[src/rtl/operand_entry_ctrl_pkg.sv]
// Shared types and constants for the keypad operand entry sequencer.
// Covers state encoding, BCD limits, digit LED codes and a digit-insert helper.
package operand_entry_ctrl_pkg;

  typedef enum logic [1:0] {
    ST_ENTER_A = 2'd0,
    ST_ENTER_B = 2'd1,
    ST_PRESENT = 2'd2
  } state_t;

  localparam logic [3:0] BCD_MAX  = 4'd9;

  localparam logic [2:0] LED_ONES = 3'b001;
  localparam logic [2:0] LED_TENS = 3'b010;
  localparam logic [2:0] LED_HUNS = 3'b100;
  localparam logic [2:0] LED_NONE = 3'b000;

  function automatic logic [11:0] put_digit(
    input logic [11:0] op,
    input logic [1:0]  idx,
    input logic [3:0]  d
  );
    logic [11:0] r;
    r = op;
    case (idx)
      2'd0:    r[3:0]  = d;
      2'd1:    r[7:4]  = d;
      default: r[11:8] = d;
    endcase
    return r;
  endfunction

  function automatic logic [2:0] idx_led(input logic [1:0] idx);
    logic [2:0] r;
    case (idx)
      2'd0:    r = LED_ONES;
      2'd1:    r = LED_TENS;
      default: r = LED_HUNS;
    endcase
    return r;
  endfunction

endpackage

[src/rtl/operand_entry_ctrl_key_sync_edge.sv]
// Multi-flop synchroniser for a raw key followed by a rising-edge detector.
// rise is a single-cycle pulse per clean press.
module key_sync_edge #(
  parameter int SYNC_STAGES = 2
) (
  input  logic clk,
  input  logic rst,
  input  logic key,
  output logic rise
);

  logic [SYNC_STAGES-1:0] sync;
  logic                   prev;

  always_ff @(posedge clk or posedge rst) begin
    if (rst) begin
      sync <= '0;
      prev <= 1'b0;
    end else begin
      sync <= {sync[SYNC_STAGES-2:0], key};
      prev <= sync[SYNC_STAGES-1];
    end
  end

  assign rise = sync[SYNC_STAGES-1] & ~prev;

endmodule

[src/rtl/operand_entry_ctrl.sv]
// Keypad operand entry sequencer: captures three BCD digits plus sign for A
// then B, and offers the pair downstream over a valid/ready handshake.
module operand_entry_ctrl
  import operand_entry_ctrl_pkg::*;
#(
  parameter int SYNC_STAGES = 2,
  parameter int DIGITS      = 3
) (
  input  logic        clk,
  input  logic        rst,
  input  logic        key_enter,
  input  logic        key_clear,
  input  logic        sign_on,
  input  logic [3:0]  bcd_num,
  output logic [11:0] op_a_bcd,
  output logic        op_a_neg,
  output logic [11:0] op_b_bcd,
  output logic        op_b_neg,
  output logic        op_valid,
  input  logic        op_ready,
  output logic [2:0]  digit_leds,
  output logic        operand_sel,
  output logic        digit_err
);

  localparam logic [1:0] IDX_LAST = 2'(DIGITS - 1);

  state_t                 state;
  logic [1:0]             idx;
  logic                   press;
  logic                   clr;
  logic [SYNC_STAGES-1:0] sign_sync;
  logic                   sign_s;

  key_sync_edge #(.SYNC_STAGES(SYNC_STAGES)) u_enter (
    .clk  (clk),
    .rst  (rst),
    .key  (key_enter),
    .rise (press)
  );

  key_sync_edge #(.SYNC_STAGES(SYNC_STAGES)) u_clear (
    .clk  (clk),
    .rst  (rst),
    .key  (key_clear),
    .rise (clr)
  );

  always_ff @(posedge clk or posedge rst) begin
    if (rst) begin
      sign_sync <= '0;
    end else begin
      sign_sync <= {sign_sync[SYNC_STAGES-2:0], sign_on};
    end
  end

  assign sign_s = sign_sync[SYNC_STAGES-1];

  always_ff @(posedge clk or posedge rst) begin
    if (rst) begin
      state     <= ST_ENTER_A;
      idx       <= 2'd0;
      op_a_bcd  <= 12'd0;
      op_a_neg  <= 1'b0;
      op_b_bcd  <= 12'd0;
      op_b_neg  <= 1'b0;
      op_valid  <= 1'b0;
      digit_err <= 1'b0;
    end else begin
      digit_err <= 1'b0;
      // clear outranks a coincident press
      if (clr) begin
        idx <= 2'd0;
        case (state)
          ST_ENTER_A: begin
            op_a_bcd <= 12'd0;
            op_a_neg <= 1'b0;
          end
          ST_ENTER_B: begin
            op_b_bcd <= 12'd0;
            op_b_neg <= 1'b0;
          end
          default: begin
            op_a_bcd <= 12'd0;
            op_a_neg <= 1'b0;
            op_b_bcd <= 12'd0;
            op_b_neg <= 1'b0;
            op_valid <= 1'b0;
            state    <= ST_ENTER_A;
          end
        endcase
      end else if (state == ST_PRESENT) begin
        if (op_valid && op_ready) begin
          op_valid <= 1'b0;
          idx      <= 2'd0;
          state    <= ST_ENTER_A;
        end
      end else if (press) begin
        if (bcd_num > BCD_MAX) begin
          digit_err <= 1'b1;
        end else begin
          if (state == ST_ENTER_A) begin
            op_a_bcd <= put_digit(op_a_bcd, idx, bcd_num);
          end else begin
            op_b_bcd <= put_digit(op_b_bcd, idx, bcd_num);
          end
          if (idx == IDX_LAST) begin
            idx <= 2'd0;
            if (state == ST_ENTER_A) begin
              op_a_neg <= sign_s;
              state    <= ST_ENTER_B;
            end else begin
              op_b_neg <= sign_s;
              op_valid <= 1'b1;
              state    <= ST_PRESENT;
            end
          end else begin
            idx <= idx + 2'd1;
          end
        end
      end
    end
  end

  assign operand_sel = (state == ST_ENTER_B);

  always_comb begin
    digit_leds = idx_led(idx);
    if (state == ST_PRESENT) begin
      digit_leds = LED_NONE;
    end
  end

endmodule

[config.mk]
export PLATFORM = asap7
export DESIGN_NAME = operand_entry_ctrl
export DESIGN_NICKNAME = d
export VERILOG_FILES = /design/src/rtl/operand_entry_ctrl_pkg.sv /design/src/rtl/operand_entry_ctrl_key_sync_edge.sv /design/src/rtl/operand_entry_ctrl.sv
export SDC_FILE = /design/constraint.sdc
export NUM_CORES = 1
export LEC_CHECK = 0
export ABC_CLOCK_PERIOD_IN_PS = 226
export BUFFER_PORTS_ARGS = -buffer_cell BUFx2_ASAP7_75t_R
export CORE_MARGIN = 1.5
export CORE_UTILIZATION = 50
export CORNER = TC
export DETAILED_ROUTE_END_ITERATION = 7
export GPL_ROUTABILITY_DRIVEN = 0
export PLACE_DENSITY_LB_ADDON = 0.05
export SYNTH_ARGS = -nofsm -noshare
export SYNTH_HDL_FRONTEND = slang
export SYNTH_SLANG_ARGS = --single-unit
[constraint.sdc]
# times in ps, capacitances in fF
create_clock -name clk -period 226 [get_ports clk]
set_input_delay 22.6 -clock clk [delete_from_list [all_inputs] [get_ports clk]]
set_output_delay 22.6 -clock clk [all_outputs]
set_load 0.5 [all_outputs]
; ---- Word level (Yosys, flattened, before mapping)
; Index checks and enable logic that the tools add are counted.
; Widths: inputs -> output; s select.
[op_classes]
mux = 56
n_bitwise = 5
n_addsub = 1
order_cmp = 1
reduce_logical = 23
n_eq_ne = 12
[ops]
columns = operator, count
row1 = $mux 12, 12
row2 = $reduce_and 6->1, 5
row3 = $mux 1, 26
row4 = $mux 2, 13
row5 = $reduce_and 5->1, 5
row6 = $mux 4, 3
row7 = $reduce_bool 2->1, 5
row8 = $ne 2x2->1 const B, 4
row9 = $ne 3x3->1 const B, 2
row10 = $pmux 3 s2, 1
row11 = $reduce_bool 3->1, 2
row12 = $eq 2x1->1 const B, 2
row13 = $eq 2x2->1 const B, 2
row14 = $gt 4x4->1 const B, 1
row15 = $logic_not 2->1, 2
row16 = $reduce_or 2->1, 2
row17 = $mux 3, 1
row18 = $ne 3x2->1 const B, 1
row19 = $not 1->1, 3
row20 = $reduce_and 3->1, 1
row21 = $add 2x1->2 const B, 1
row22 = $and 1x1->1, 2
row23 = $ne 2x1->1 const B, 1
row24 = $logic_and 1x1->1, 1
[word_totals]
wordCells = 115
regBits = 40

; ---- Depth between registers and ports, before layout
; Gate-level depths: netlist of the first run.
[logic_depth]
depth_word = 8
ltp_mapped = 7
depth_no_buf = 5

; ---- Hierarchy
; A second synthesis of the first run with hierarchy kept.
[unflattened]
cells_unflattened = 200
area_unflattened_um2 = 29.262
[by_module_without_submodules]
columns = mod, instances, cells_per_inst, area_per_inst_um2
row1 = operand_entry_ctrl, 1, 184, 26.259
row2 = key_sync_edge, 2, 8, 1.502

; ---- Worst setup path after synthesis of the first run
; No wires, ideal clock.
[synth_timing]
path_kind = reg-to-reg
start = register state[0]
end = register op_a_bcd[4]
setup_ps = 26.9
setup_slack_ps = -11.7
path_stages_with_launch = 8
arrival_time_ps = 210.7
path_cell_list = DFFASRHQNx1 > BUFx12f > INVx5 > OA211x2 > BUFx6f > NAND2x1 > OR4x1 > OAI21x1
[synth_between]
elab_chain_len = 3
elab_cells_between_ends = 7
[synth_lines]
columns = item, line_no
row1 = start: declaration, operand_entry_ctrl.sv:28  ; state_t state;
row2 = start signal: assignment, operand_entry_ctrl.sv:61  ; state <= ST_ENTER_A;
row3 = start signal: assignment, operand_entry_ctrl.sv:89  ; state <= ST_ENTER_A;
row4 = start signal: assignment, operand_entry_ctrl.sv:96  ; state <= ST_ENTER_A;
row5 = "$eq 2x2->1, or another cell as far along", operand_entry_ctrl.sv:92  ; end else if (state == ST_PRESENT) begin
row6 = $ne 2x2->1 (no line) or $reduce_bool 2->1 (tied branches), n/a
row7 = $reduce_and 6->1 (no line) (*), n/a
row8 = end signal: assignment, operand_entry_ctrl.sv:103  ; op_a_bcd <= put_digit(op_a_bcd, idx, bcd_num);
row9 = end: declaration, operand_entry_ctrl.sv:15  ; output logic [11:0] op_a_bcd,
; Mark *: on every way between the ends. The rest lies on a longest branch, timed or not.
; A chain may end at the register's enable or synchronous reset.

; ---- Worst setup path after layout of the first run
[layout_timing]
start = register state[0]
end = output port digit_leds[1]
[layout_between]
elab_chain_len = 2
[layout_lines]
columns = item, line_no
row1 = $eq 2x2->1, operand_entry_ctrl.sv:129  ; if (state == ST_PRESENT) begin
row2 = $mux 3, operand_entry_ctrl.sv:129
row3 = end: declaration, operand_entry_ctrl.sv:21  ; output logic [2:0] digit_leds,
; No other way between the ends.

==> impl_metrics.py, run 1 <==
metrics = {
    "sta": {
        "min_period_over_period_pct": 110,
        "fin_skew_ps": 4.66,
        "finalHoldViolCount": 0,
        "timing.hold.ws_ps": 2.98,
        "worstMarginPinSlew_ps": 117,
        "rsz0062_at_grt": "true",
        "report.final.slew_viol_count": 0,
        "layout_setup_ws_ps": -21.9,
        "period_needed_ps": 248,
        "setup-violations-final": 24,
        "relSlewSlack_pct": 63.5,
        "fmax_mhz": 4030,
    },
    "drt": {
        "drc_errors": 0,
        "m3_length_um": 312,
        "initialDrtViolationCount": 17,
        "drtAntennaViolNets": 0,
        "highest_layer": "M5",
        "wl_m4_um": 56,
        "wl_per_cell_um": 1.67,
        "first_pass_iters": 2,
        "viasPerCell": 5.94,
        "via_count": 2144,
        "m2Wirelength_um": 218,
        "routed_wl_um": 603,
    },
    "cts": {
        "cts-root-buf": "BUFx2",
        "clock_latency_ps": 53,
        "cts_num_sinks": 40,
        "h-tree-depth": 2,
        "cts.clk_slew.worst_paths_ps": 35,
        "clk_path_buf_depth": 2,
        "cts_tree": "built",
        "cts_buffers": 5,
    },
    "pwr": {
        "switching_power_uw": 265,
        "p_per_area_nw_per_um2": 19300,
        "pwr-share-clk_pct": 14.9,
        "switching_share_pct": 35.5,
        "p_seq_share_pct": 33.5,
        "power_uw": 747,
        "p_int_uw": 481,
        "leakagePower_uw": 0.0301,
        "ir_drop_mv": 4.30,
        "pwr-share-comb_pct": 51.6,
    },
    "outcome": {
        "violations": "setup timing",
        "status": "complete, but fails checks",
    },
    "final_layout": {
        "fin_area_um2": 38.7,
        "drive_above_1_share_pct": 46.6,
        "fillers": 306,
        "multiInputGateArea_um2": 9.67,
        "layout.area.seq_um2": 15.2,
        "area_delta_synth_final_pct": 40.3,
        "final_nets": 316,
        "postLayoutCoreUtil_pct": 71.7,
        "diodes": 0,
        "final_cell_count_no_fill": 361,
    },
    "placement": {
        "dpl_cell_area_um2": 34.8,
        "place_inst": 326,
        "post-dp-hpwl_um": 435,
        "portBuffers": 41,
    },
    "setup_path": {
        "cpMostUsedCell": "BUFx3",
        "max_stage_delay_ps": 66,
        "path_max_fanout": 6,
        "rr_worst_depth": 7,
        "cp-start-kind": "flip-flop",
        "critical_path_class": "reg2out",
        "cp_cell_sequence": "BUFx3 -> INVx5 -> OA211x2 -> BUFx3 -> BUFx3",
        "cp.required_ps": 203,
        "cp.arrival_ps": 225,
        "cp_top_family": "buffers and inverters",
        "end_kind": "output port",
        "crit_slowest_cell": "DFFASRHQNx1",
        "worst-r2r-setup-slack_ps": -22,
        "cp_num_buf_inv": 4,
        "rr_startpoint": "state[1]$_DFFE_PP0P_",
        "worstReg2RegEnd": "state[1]$_DFFE_PP0P_",
    },
    "global_routing": {
        "grt.total_usage_pct": 6.94,
        "grt_start_max_net_pins": 41,
        "grt_overflow": 0,
        "first_global_vias": 2035,
        "grt_pass1_wl_um": 974,
    },
    "logic_synthesis": {
        "ys_ff_latch": 40,
        "yosysSeqAreaShare_pct": 55.0,
        "synth_top_area_share_pct": 55.0,
        "yosysUniqueCellTypes": 31,
        "ys_top_cells_by_area": "DFFASRHQNx1 55%, INVx1 6.3%, AO32x2 4.8%",
        "yosysWarnings": 1,
        "synth_cells": 179,
        "synth_top_area_cell": "DFFASRHQNx1",
        "avgSynthCellArea_um2": 0.154,
        "synth.cell_area_um2": 27.6,
    },
    "die": {
        "core_um2": 53.9,
        "ioPinCount": 42,
        "die_y_um": 10.4,
        "die_area_um2": 109,
        "die_w_um": 10.4,
        "start_util_pct": 51.1,
        "row_count": 27,
    },
    "flow_run": {
        "drv_cap": 0,
    },
    "hold_path": {
        "hold_class": "in2async",
    },
}
==> how the worst max path moves through the flow <==
| stage | to | cells past startpoint | slack (ps) | start |
|---|---|---|---|---|
| 6_report | digit_leds[1] | 5 | -22 | state[0]$_DFFE_PP0P_ |
| 5_1_grt | digit_leds[1] | 5 | -30 | state[0]$_DFFE_PP0P_ |
| 4_1_cts | digit_leds[2] | 6 | -24 | state[1]$_DFFE_PP0P_ |
| 3_5_place_dp | op_b_bcd[3]$_DFFE_PP0P_ | 5 | -20 | state[0]$_DFFE_PP0P_ |
| 3_3_place_gp | op_a_bcd[4]$_DFFE_PP0P_ | 5 | -17 | state[1]$_DFFE_PP0P_ |
| 2_1_floorplan | op_b_bcd[0]$_DFFE_PP0P_ | 7 | -5 | state[0]$_DFFE_PP0P_ |
==> kinds of logic (layout without fill, tap and decap cells) <==
logic type | Yosys count | after routing | synth area share (%)
compound gates | 53 | 53 | 22.1
buf+inv | 53 | 142 | 11.6
flops | 40 | 40 | 55.0
other cells | 1 | 40 | 0.159
simple gates | 32 | 32 | 11.1
==> per-layer routing <==
layer,up-vias,GRT usage (%)
M1,813,-
M5,0,2.01
M2,1190,14.0
M3,115,14.5
M4,26,3.16
M7,-,0
M6,0,0
==> per-stage QoR <==
step / TNS, ps / setup slack, ps
final: -283 / -21.9
after global routing: -404 / -29.8
after CTS: -191 / -23.6
after detailed placement: -272 / -19.6
after global placement: -219 / -16.7
after floorplan: -47.0 / -4.55
==> final cells by class <==
type	instances	share of cell area [%]
flip-flops and latches	40	39.2
tie cells	40	4.52
inverters	44	5.32
multi-input cells	85	25.0
clock buffers	8	1.77
well taps	54	4.07
repair buffers	90	20.1
==> state kept, by name (all words and copies together) (netlist names) <==
name          flops
sign_sync         2
state             2
op_a_neg          1
u_clear.prev      1
op_b_bcd         12
idx               2
op_valid          1
u_clear.sync      2
digit_err         1
op_a_bcd         12
op_b_neg          1
u_enter.prev      1
u_enter.sync      2
==> power by group through the flow <==
stage               combinational, uW  sequential [uW]  clock [uW]
global route                      403              253         118
CTS                               343              250         111
detailed placement                292              260           0
floorplan                         223              253           0
global placement                  290              259           0
finish                            386              250         111
==> cell usage after synthesis <==
cell          n
AO22x2        2
AO221x1       1
NOR2x1        2
BUFx2         2
AND4x2        2
AND5x1        1
AND2x2        8
NAND2x1       8
NAND2x2       1
BUFx12f       1
BUFx3         2
AO21x2        3
AND3x1        2
TIEHIx1       1
OR4x1         4
AO32x1        5
DFFASRHQNx1  40
INVx3         1
OA211x2       4
OA21x2        4
INVx1        40
AO32x2       10
INVx5         1
OAI21x1       8
OAI22x1       2
BUFx6f        4
AND4x1        3
AO21x1       10
AND3x2        1
AOI21x1       4
INVx2         2
==> worst register-to-register path: cells and delay by family (launching register included) <==
kind,cells,stage delay [ps]
AOI/OAI and AO/OA,2,61
buffers and inverters,3,56
and+or+nand+nor,2,43
DFF,1,72
==> cells in the final DEF (no fill, tap or decap), types with 3 or more instances in the layout <==
cell type,instances
NAND2x2,4
BUFx2,54
AO32x2,10
OA21x2,4
NAND2x1,5
INVx2,3
AND2x2,6
BUFx6f,10
TIEHIx1,40
INVx1,39
BUFx3,33
AND4x1,3
DFFASRHQNx1,40
AOI21x1,4
AO32x1,5
OAI21x1,8
OR4x1,4
AO21x1,9
OA211x2,4
AO21x2,4
==> what timing repair did <==
action,CTS,global route
hold endpoints to repair,6,0
setup buffers,8,9
gates resized for setup,13,9
pin swaps,11,10
hold buffers,10,0
endpoints found under the setup margin,31,33
No activity file was read; power rests on OpenSTA's default activity.
==> inputs of run 2 (changes only) <==
Settings changed: HOLD_SLACK_MARGIN set to 15.0.
==> run 2 against run 1 <==
Compared with the run above:
- the flow still finishes with violations (setup timing)
- first-iteration DRC count shrank 5.9%
- largest power group unchanged
- flip-flop and latch count unchanged
- clock power about the same
- highest routed layer unchanged
- setup slack worse by 1.4 ps
- routed wire length grew 2.8%
- via count increased by 1.9%
- critical path depth unchanged
- critical path type unchanged
- cell area rose by 1.7%
- sequential share of layout area shrank 0.65 points
- final cell count is 2.5% higher
- sequential power hardly changed
==> impl_metrics.py, run 2 (same netlist as run 1, synthesis figures left out) <==
metrics = {
    "global_routing": {
        "grt-busiest-layer": "M3",
        "grt_use_m3_pct": 14.8,
        "grt_use_m2_pct": 14.6,
        "use_m4_pct": 3.27,
        "grt.total_usage_pct": 7.14,
        "grt_pass1_wl_um": 1000,
        "grt_overflow": 0,
        "first_global_vias": 2065,
        "grt_start_max_net_pins": 41,
    },
    "cts": {
        "cts_buffers": 5,
        "cts_tree": "built",
        "cts-root-buf": "BUFx2",
        "clk_path_buf_depth": 2,
        "clock_latency_ps": 54,
        "h-tree-depth": 2,
        "cts.clk_slew.worst_paths_ps": 36,
        "cts_num_sinks": 40,
    },
    "drt": {
        "drc_errors": 0,
        "drtAntennaViolNets": 0,
        "viasPerCell": 5.90,
        "initialDrtViolationCount": 16,
        "routed_wl_um": 620,
        "wl_per_cell_um": 1.68,
        "first_pass_iters": 2,
        "via_count": 2184,
    },
    "die": {
        "die_area_um2": 109,
        "ioPinCount": 42,
        "die_w_um": 10.4,
        "row_count": 27,
        "die_y_um": 10.4,
        "start_util_pct": 51.1,
        "core_um2": 53.9,
    },
    "outcome": {
        "violations": "setup timing",
        "status": "complete, but fails checks",
    },
    "setup_path": {
        "cp.required_ps": 203,
        "crit_slowest_cell": "DFFASRHQNx1",
        "cp_cell_sequence": "BUFx3 -> INVx5 -> OA211x2 -> BUFx3 -> BUFx3",
        "cp.arrival_ps": 227,
        "end_kind": "output port",
        "cp-start-kind": "flip-flop",
        "path_max_fanout": 6,
        "cp_top_family": "buffers and inverters",
        "cpMostUsedCell": "BUFx3",
        "cp_num_buf_inv": 4,
        "critical_path_class": "reg2out",
        "max_stage_delay_ps": 66,
    },
    "placement": {
        "place_inst": 326,
        "portBuffers": 41,
        "post-dp-hpwl_um": 435,
        "post-place-ws_ps": -19.6,
    },
    "flow_run": {
        "drv_cap": 0,
    },
    "final_layout": {
        "drive_above_1_share_pct": 48.1,
        "fillers": 300,
        "multiInputGateArea_um2": 9.67,
        "final_common_cell": "BUFx2",
        "final_nets": 325,
        "diodes": 0,
        "final_cell_count_no_fill": 370,
        "layout.area.seq_um2": 15.2,
        "area_delta_synth_final_pct": 42.7,
        "final_cell_mix": "63 x BUFx2, 40 x DFFASRHQNx1, 40 x TIEHIx1, 39 x INVx1, 33 x BUFx3",
        "postLayoutCoreUtil_pct": 72.9,
        "reg_top3": "op_a_bcd x12, op_b_bcd x12",
    },
    "sta": {
        "fin_skew_ps": 5.42,
        "setup-violations-final": 25,
        "worstMarginPinSlew_ps": 118,
        "finalHoldViolCount": 0,
        "rsz0062_at_grt": "true",
        "period_needed_ps": 249,
        "min_period_over_period_pct": 110,
        "relSlewSlack_pct": 63.2,
        "fmax_mhz": 4010,
        "layout_setup_ws_ps": -23.3,
        "report.final.slew_viol_count": 0,
    },
    "pwr": {
        "switching_power_uw": 267,
        "leakagePower_uw": 0.0307,
        "pwr-share-clk_pct": 14.9,
        "pwr-share-comb_pct": 51.8,
        "p_seq_share_pct": 33.3,
        "switching_share_pct": 35.6,
        "p_per_area_nw_per_um2": 19100,
        "power_uw": 750,
        "p_int_uw": 483,
        "ir_drop_mv": 4.32,
    },
    "hold_path": {
        "hold_class": "in2async",
    },
}
## run 2: power groups by stage
| stage | logic, uW | clock network [uW] | registers (uW) |
|---|---|---|---|
| 5_1_grt | 406 | 118 | 253 |
| 4_1_cts | 345 | 111 | 250 |
| 2_1_floorplan | 223 | 0 | 253 |
| 3_5_place_dp | 292 | 0 | 260 |
| 3_3_place_gp | 290 | 0 | 259 |
| 6_report | 389 | 112 | 250 |
## run 2: final timing paths
path / from / to / slack (ps) / cells after the start
min reg2reg: u_enter.sync[0]$_DFF_PP0_ / u_enter.sync[1]$_DFF_PP0_ / 45 / 1
max in group asynchronous: rst / u_clear.prev$_DFF_PP0_ / 172 / 4
min: rst / op_a_bcd[7]$_DFFE_PP0P_ / 20 / 4
min in group clk: bcd_num[1] / op_a_bcd[9]$_DFFE_PP0P_ / 31 / 4
max: state[0]$_DFFE_PP0P_ / digit_leds[1] / -23 / 5
max reg2reg: state[1]$_DFFE_PP0P_ / state[1]$_DFFE_PP0P_ / -22 / 7
## run 2: worst register-to-register path: stages, from the launching register on
cell         delay, ps
DFFASRHQNx1         73
BUFx3               28
INVx3               10
BUFx3               18
AND2x4              18
AO221x1             40
NAND2x1             25
OAI22x1             21
## run 2: final cells by class
cell class	instances	share of cell area, %
well taps	54	4.00
clock buffers	8	1.74
tie cells	40	4.45
inverters	44	5.23
repair buffers	99	21.4
flip-flops and latches	40	38.6
multi-input cells	85	24.6
## run 2: timing repair
action,CTS,global route
hold buffers,18,1
endpoints found under the setup margin,31,33
pin swaps,11,10
hold endpoints to repair,54,1
cloned,0,0
setup buffers,8,9
resized for setup,13,9
## run 2: through the flow
stage / hold slack (ps) / instance area (um^2) / setup TNS, ps
floorplan: 12.2 / 29.3 / -47.0
global placement: 28.0 / 34.8 / -219
detailed placement: 28.1 / 34.8 / -272
CTS: 15.6 / 38.0 / -191
global route: 21.5 / 39.3 / -405
finish: 20.0 / 39.3 / -311
## run 2: routing by layer
layer,wire [um],vias to the layer above
M6,0,0
M7,0,-
M1,-,831
M3,319,122
M2,222,1205
M5,17,0
M4,60,26
==> inputs of run 3 (changes only) <==
Settings changed: SYNTH_HIERARCHICAL set to 1, SYNTH_MINIMUM_KEEP_SIZE set to 0.
==> run 3 against run 2 <==
Compared with the run above:
- the run still ends with setup timing unresolved
- cell area increased by 4.1%
- sequential share of layout area shrank 1.5 points
- via count is 1.5% lower
- critical endpoint is now op_a_bcd[3]$_DFFE_PP0P_
- highest routed layer unchanged
==> impl_metrics.py, run 3 <==
metrics = {
    "sta": {
        "worstMarginPinSlew_ps": 65.6,
        "period_needed_ps": 266,
        "relSlewSlack_pct": 79.5,
        "min_period_over_period_pct": 118,
        "report.final.slew_viol_count": 0,
        "layout_setup_ws_ps": -39.6,
        "setup-violations-final": 35,
        "timing.hold.ws_ps": 19.0,
        "fin_skew_ps": 6.00,
        "finalHoldViolCount": 0,
        "rsz0062_at_grt": "true",
        "fmax_mhz": 3770,
    },
    "drt": {
        "via_count": 2152,
        "viasPerCell": 5.50,
        "first_pass_iters": 3,
        "initialDrtViolationCount": 54,
        "drc_errors": 0,
        "wl_per_cell_um": 1.48,
        "routed_wl_um": 577,
        "drtAntennaViolNets": 0,
    },
    "setup_path": {
        "crit_slowest_cell": "DFFASRHQNx1",
        "cp_top_family": "compound AO/OA/AOI/OAI gates",
        "path_max_fanout": 8,
        "max_stage_delay_ps": 72,
        "worst-r2r-setup-slack_ps": -40,
        "cp_num_buf_inv": 2,
        "cp.required_ps": 263,
        "cp_cell_sequence": "INVx4 -> AND2x4 -> BUFx6f -> AO21x1 -> OA21x2 -> OA211x2 -> NOR2x1 -> AO21x2",
        "cp.arrival_ps": 302,
        "cp-start-kind": "flip-flop",
        "critical_path_class": "reg2reg",
        "end_kind": "flip-flop",
    },
    "logic_synthesis": {
        "avgSynthCellArea_um2": 0.146,
        "yosysWarnings": 34,
        "synth.cell_area_um2": 29.3,
        "ys.flop_type": "DFFASRHQNx1",
        "yosysMostFrequentCell": "DFFASRHQNx1",
        "synth_top_area_share_pct": 51.8,
        "ys_ff_latch": 40,
        "yosysSeqAreaShare_pct": 51.8,
        "ys_top_cells_by_area": "DFFASRHQNx1 52%, OA21x2 5.9%, INVx1 5.8%",
        "synth_cells": 200,
        "synthArstFlopShare_pct": 100,
        "synth_top_area_cell": "DFFASRHQNx1",
        "synth_common_cells": "40 x DFFASRHQNx1, 39 x INVx1, 18 x NAND2x1, 17 x OA21x2, 14 x NOR2x1",
        "yosysUniqueCellTypes": 31,
    },
    "outcome": {
        "violations": "setup timing",
        "status": "complete, but fails checks",
    },
    "die": {
        "die_area_um2": 113,
        "ioPinCount": 42,
        "start_util_pct": 52.7,
        "row_count": 27,
        "die_y_um": 10.7,
        "die_w_um": 10.7,
        "core_um2": 55.5,
    },
    "final_layout": {
        "postLayoutCoreUtil_pct": 73.7,
        "final_cell_mix": "62 x BUFx2, 40 x DFFASRHQNx1, 40 x TIEHIx1, 40 x BUFx3, 36 x INVx1",
        "drive_above_1_share_pct": 50.7,
        "area_delta_synth_final_pct": 39.9,
        "fillers": 300,
        "final_common_cell": "BUFx2",
        "final_nets": 346,
        "diodes": 0,
        "reg_top3": "op_a_bcd x12, op_b_bcd x12",
    },
    "cts": {
        "cts.clk_slew.worst_paths_ps": 38,
        "clk_path_buf_depth": 2,
        "clock_latency_ps": 54,
        "cts_tree": "built",
        "cts_num_sinks": 40,
        "h-tree-depth": 2,
        "cts_buffers": 5,
        "cts-root-buf": "BUFx2",
    },
    "hold_path": {
        "hold_class": "in2reg",
    },
    "global_routing": {
        "grt_pass1_wl_um": 938,
        "first_global_vias": 2016,
        "grt.total_usage_pct": 6.48,
        "grt_start_max_net_pins": 20,
        "grt_overflow": 0,
    },
    "placement": {
        "post-dp-hpwl_um": 419,
        "post-place-ws_ps": -37.1,
        "portBuffers": 41,
    },
    "pwr": {
        "leakagePower_uw": 0.0298,
        "p_per_area_nw_per_um2": 25400,
        "ir_drop_mv": 5.82,
        "power_uw": 1040,
    },
    "flow_run": {
        "drv_cap": 0,
    },
}
==> run 3: cell count changes after synthesis, moves of 4 or more <==
cell     change
AO32x2      -10
NOR2x1      +12
OAI21x1      -6
AO21x2       +8
OA21x2      +13
NAND2x1     +10
AOI21x1      -4
==> run 3: final cells by class <==
| class | count | area, um^2 | area share (%) |
|---|---|---|---|
| multi-input cells | 101 | 10.8 | 26.4 |
| clock buffers | 7 | 0.714 | 1.75 |
| well taps | 54 | 1.57 | 3.85 |
| clock inverters | 1 | 0.0729 | 0.178 |
| repair buffers | 104 | 8.68 | 21.2 |
| tie cells | 40 | 1.75 | 4.28 |
| flip-flops and latches | 40 | 15.2 | 37.1 |
| inverters | 44 | 2.19 | 5.34 |
==> run 3: worst register-to-register path, stage by stage (launching register included) <==
cell and delay, ps:
DFFASRHQNx1 72, INVx4 10, AND2x4 22, BUFx6f 18, AO21x1 22, OA21x2 19
OA211x2 51, NOR2x1 16, AO21x2 18
==> run 3: stage by stage <==
step	area, um^2	std cells	setup TNS, ps
finish	40.9	391	-1176
floorplan	31.3	237	-487
CTS	41.0	391	-1145
global route	40.9	391	-1389
global placement	37.3	352	-830
detailed placement	37.3	352	-862
==> run 3: routing by layer <==
metal	wire length, um	share of wire, %	GRT usage (%)
M7	0	0	0
M6	0	0	0
M5	16	2.8	1.67
M4	37	6.4	1.79
M3	292	51	13.7
M2	230	40	14.2
==> run 3: cells by family (layout without fill, tap and decap cells) <==
logic type / after synthesis / after routing / share of synthesized area, %
compound gates: 53 / 53 / 20.0
simple gates: 48 / 48 / 15.6
flops: 40 / 40 / 51.8
other cells: 3 / 40 / 0.448
buf+inv: 56 / 156 / 12.2
==> run 3: what timing repair did <==
action                                  CTS  global route
gates resized for setup                  17             3
endpoints found under the hold margin    58             0
endpoints found under the setup margin   35            35
hold buffers                             20             0
pin swaps                                 8             6
setup buffers                            11             2
==> run 3: worst paths after layout <==
check / startpoint / to / depth (start not counted)
worst max-delay path: u_clear/sync[1]$_DFF_PP0_ / op_a_bcd[3]$_DFFE_PP0P_ / 8
worst min-delay path: bcd_num[3] / digit_err$_DFF_PP0_ / 3
worst max register to register: u_clear/sync[1]$_DFF_PP0_ / op_a_bcd[3]$_DFFE_PP0P_ / 8
worst min register to register: u_clear/sync[0]$_DFF_PP0_ / u_clear/sync[1]$_DFF_PP0_ / 1
max in group asynchronous: rst / op_b_bcd[5]$_DFFE_PP0P_ / 7
min in group asynchronous: rst / u_clear/sync[1]$_DFF_PP0_ / 6
==> run 3: report_power, final <==
part	internal [uW]	switching, uW	leakage (uW)	total (uW)
sequential	310	59.9	0.00694	370
clock	54.0	68.1	0.000895	122
combinational	325	221	0.0220	545
total	689	349	0.0298	1040
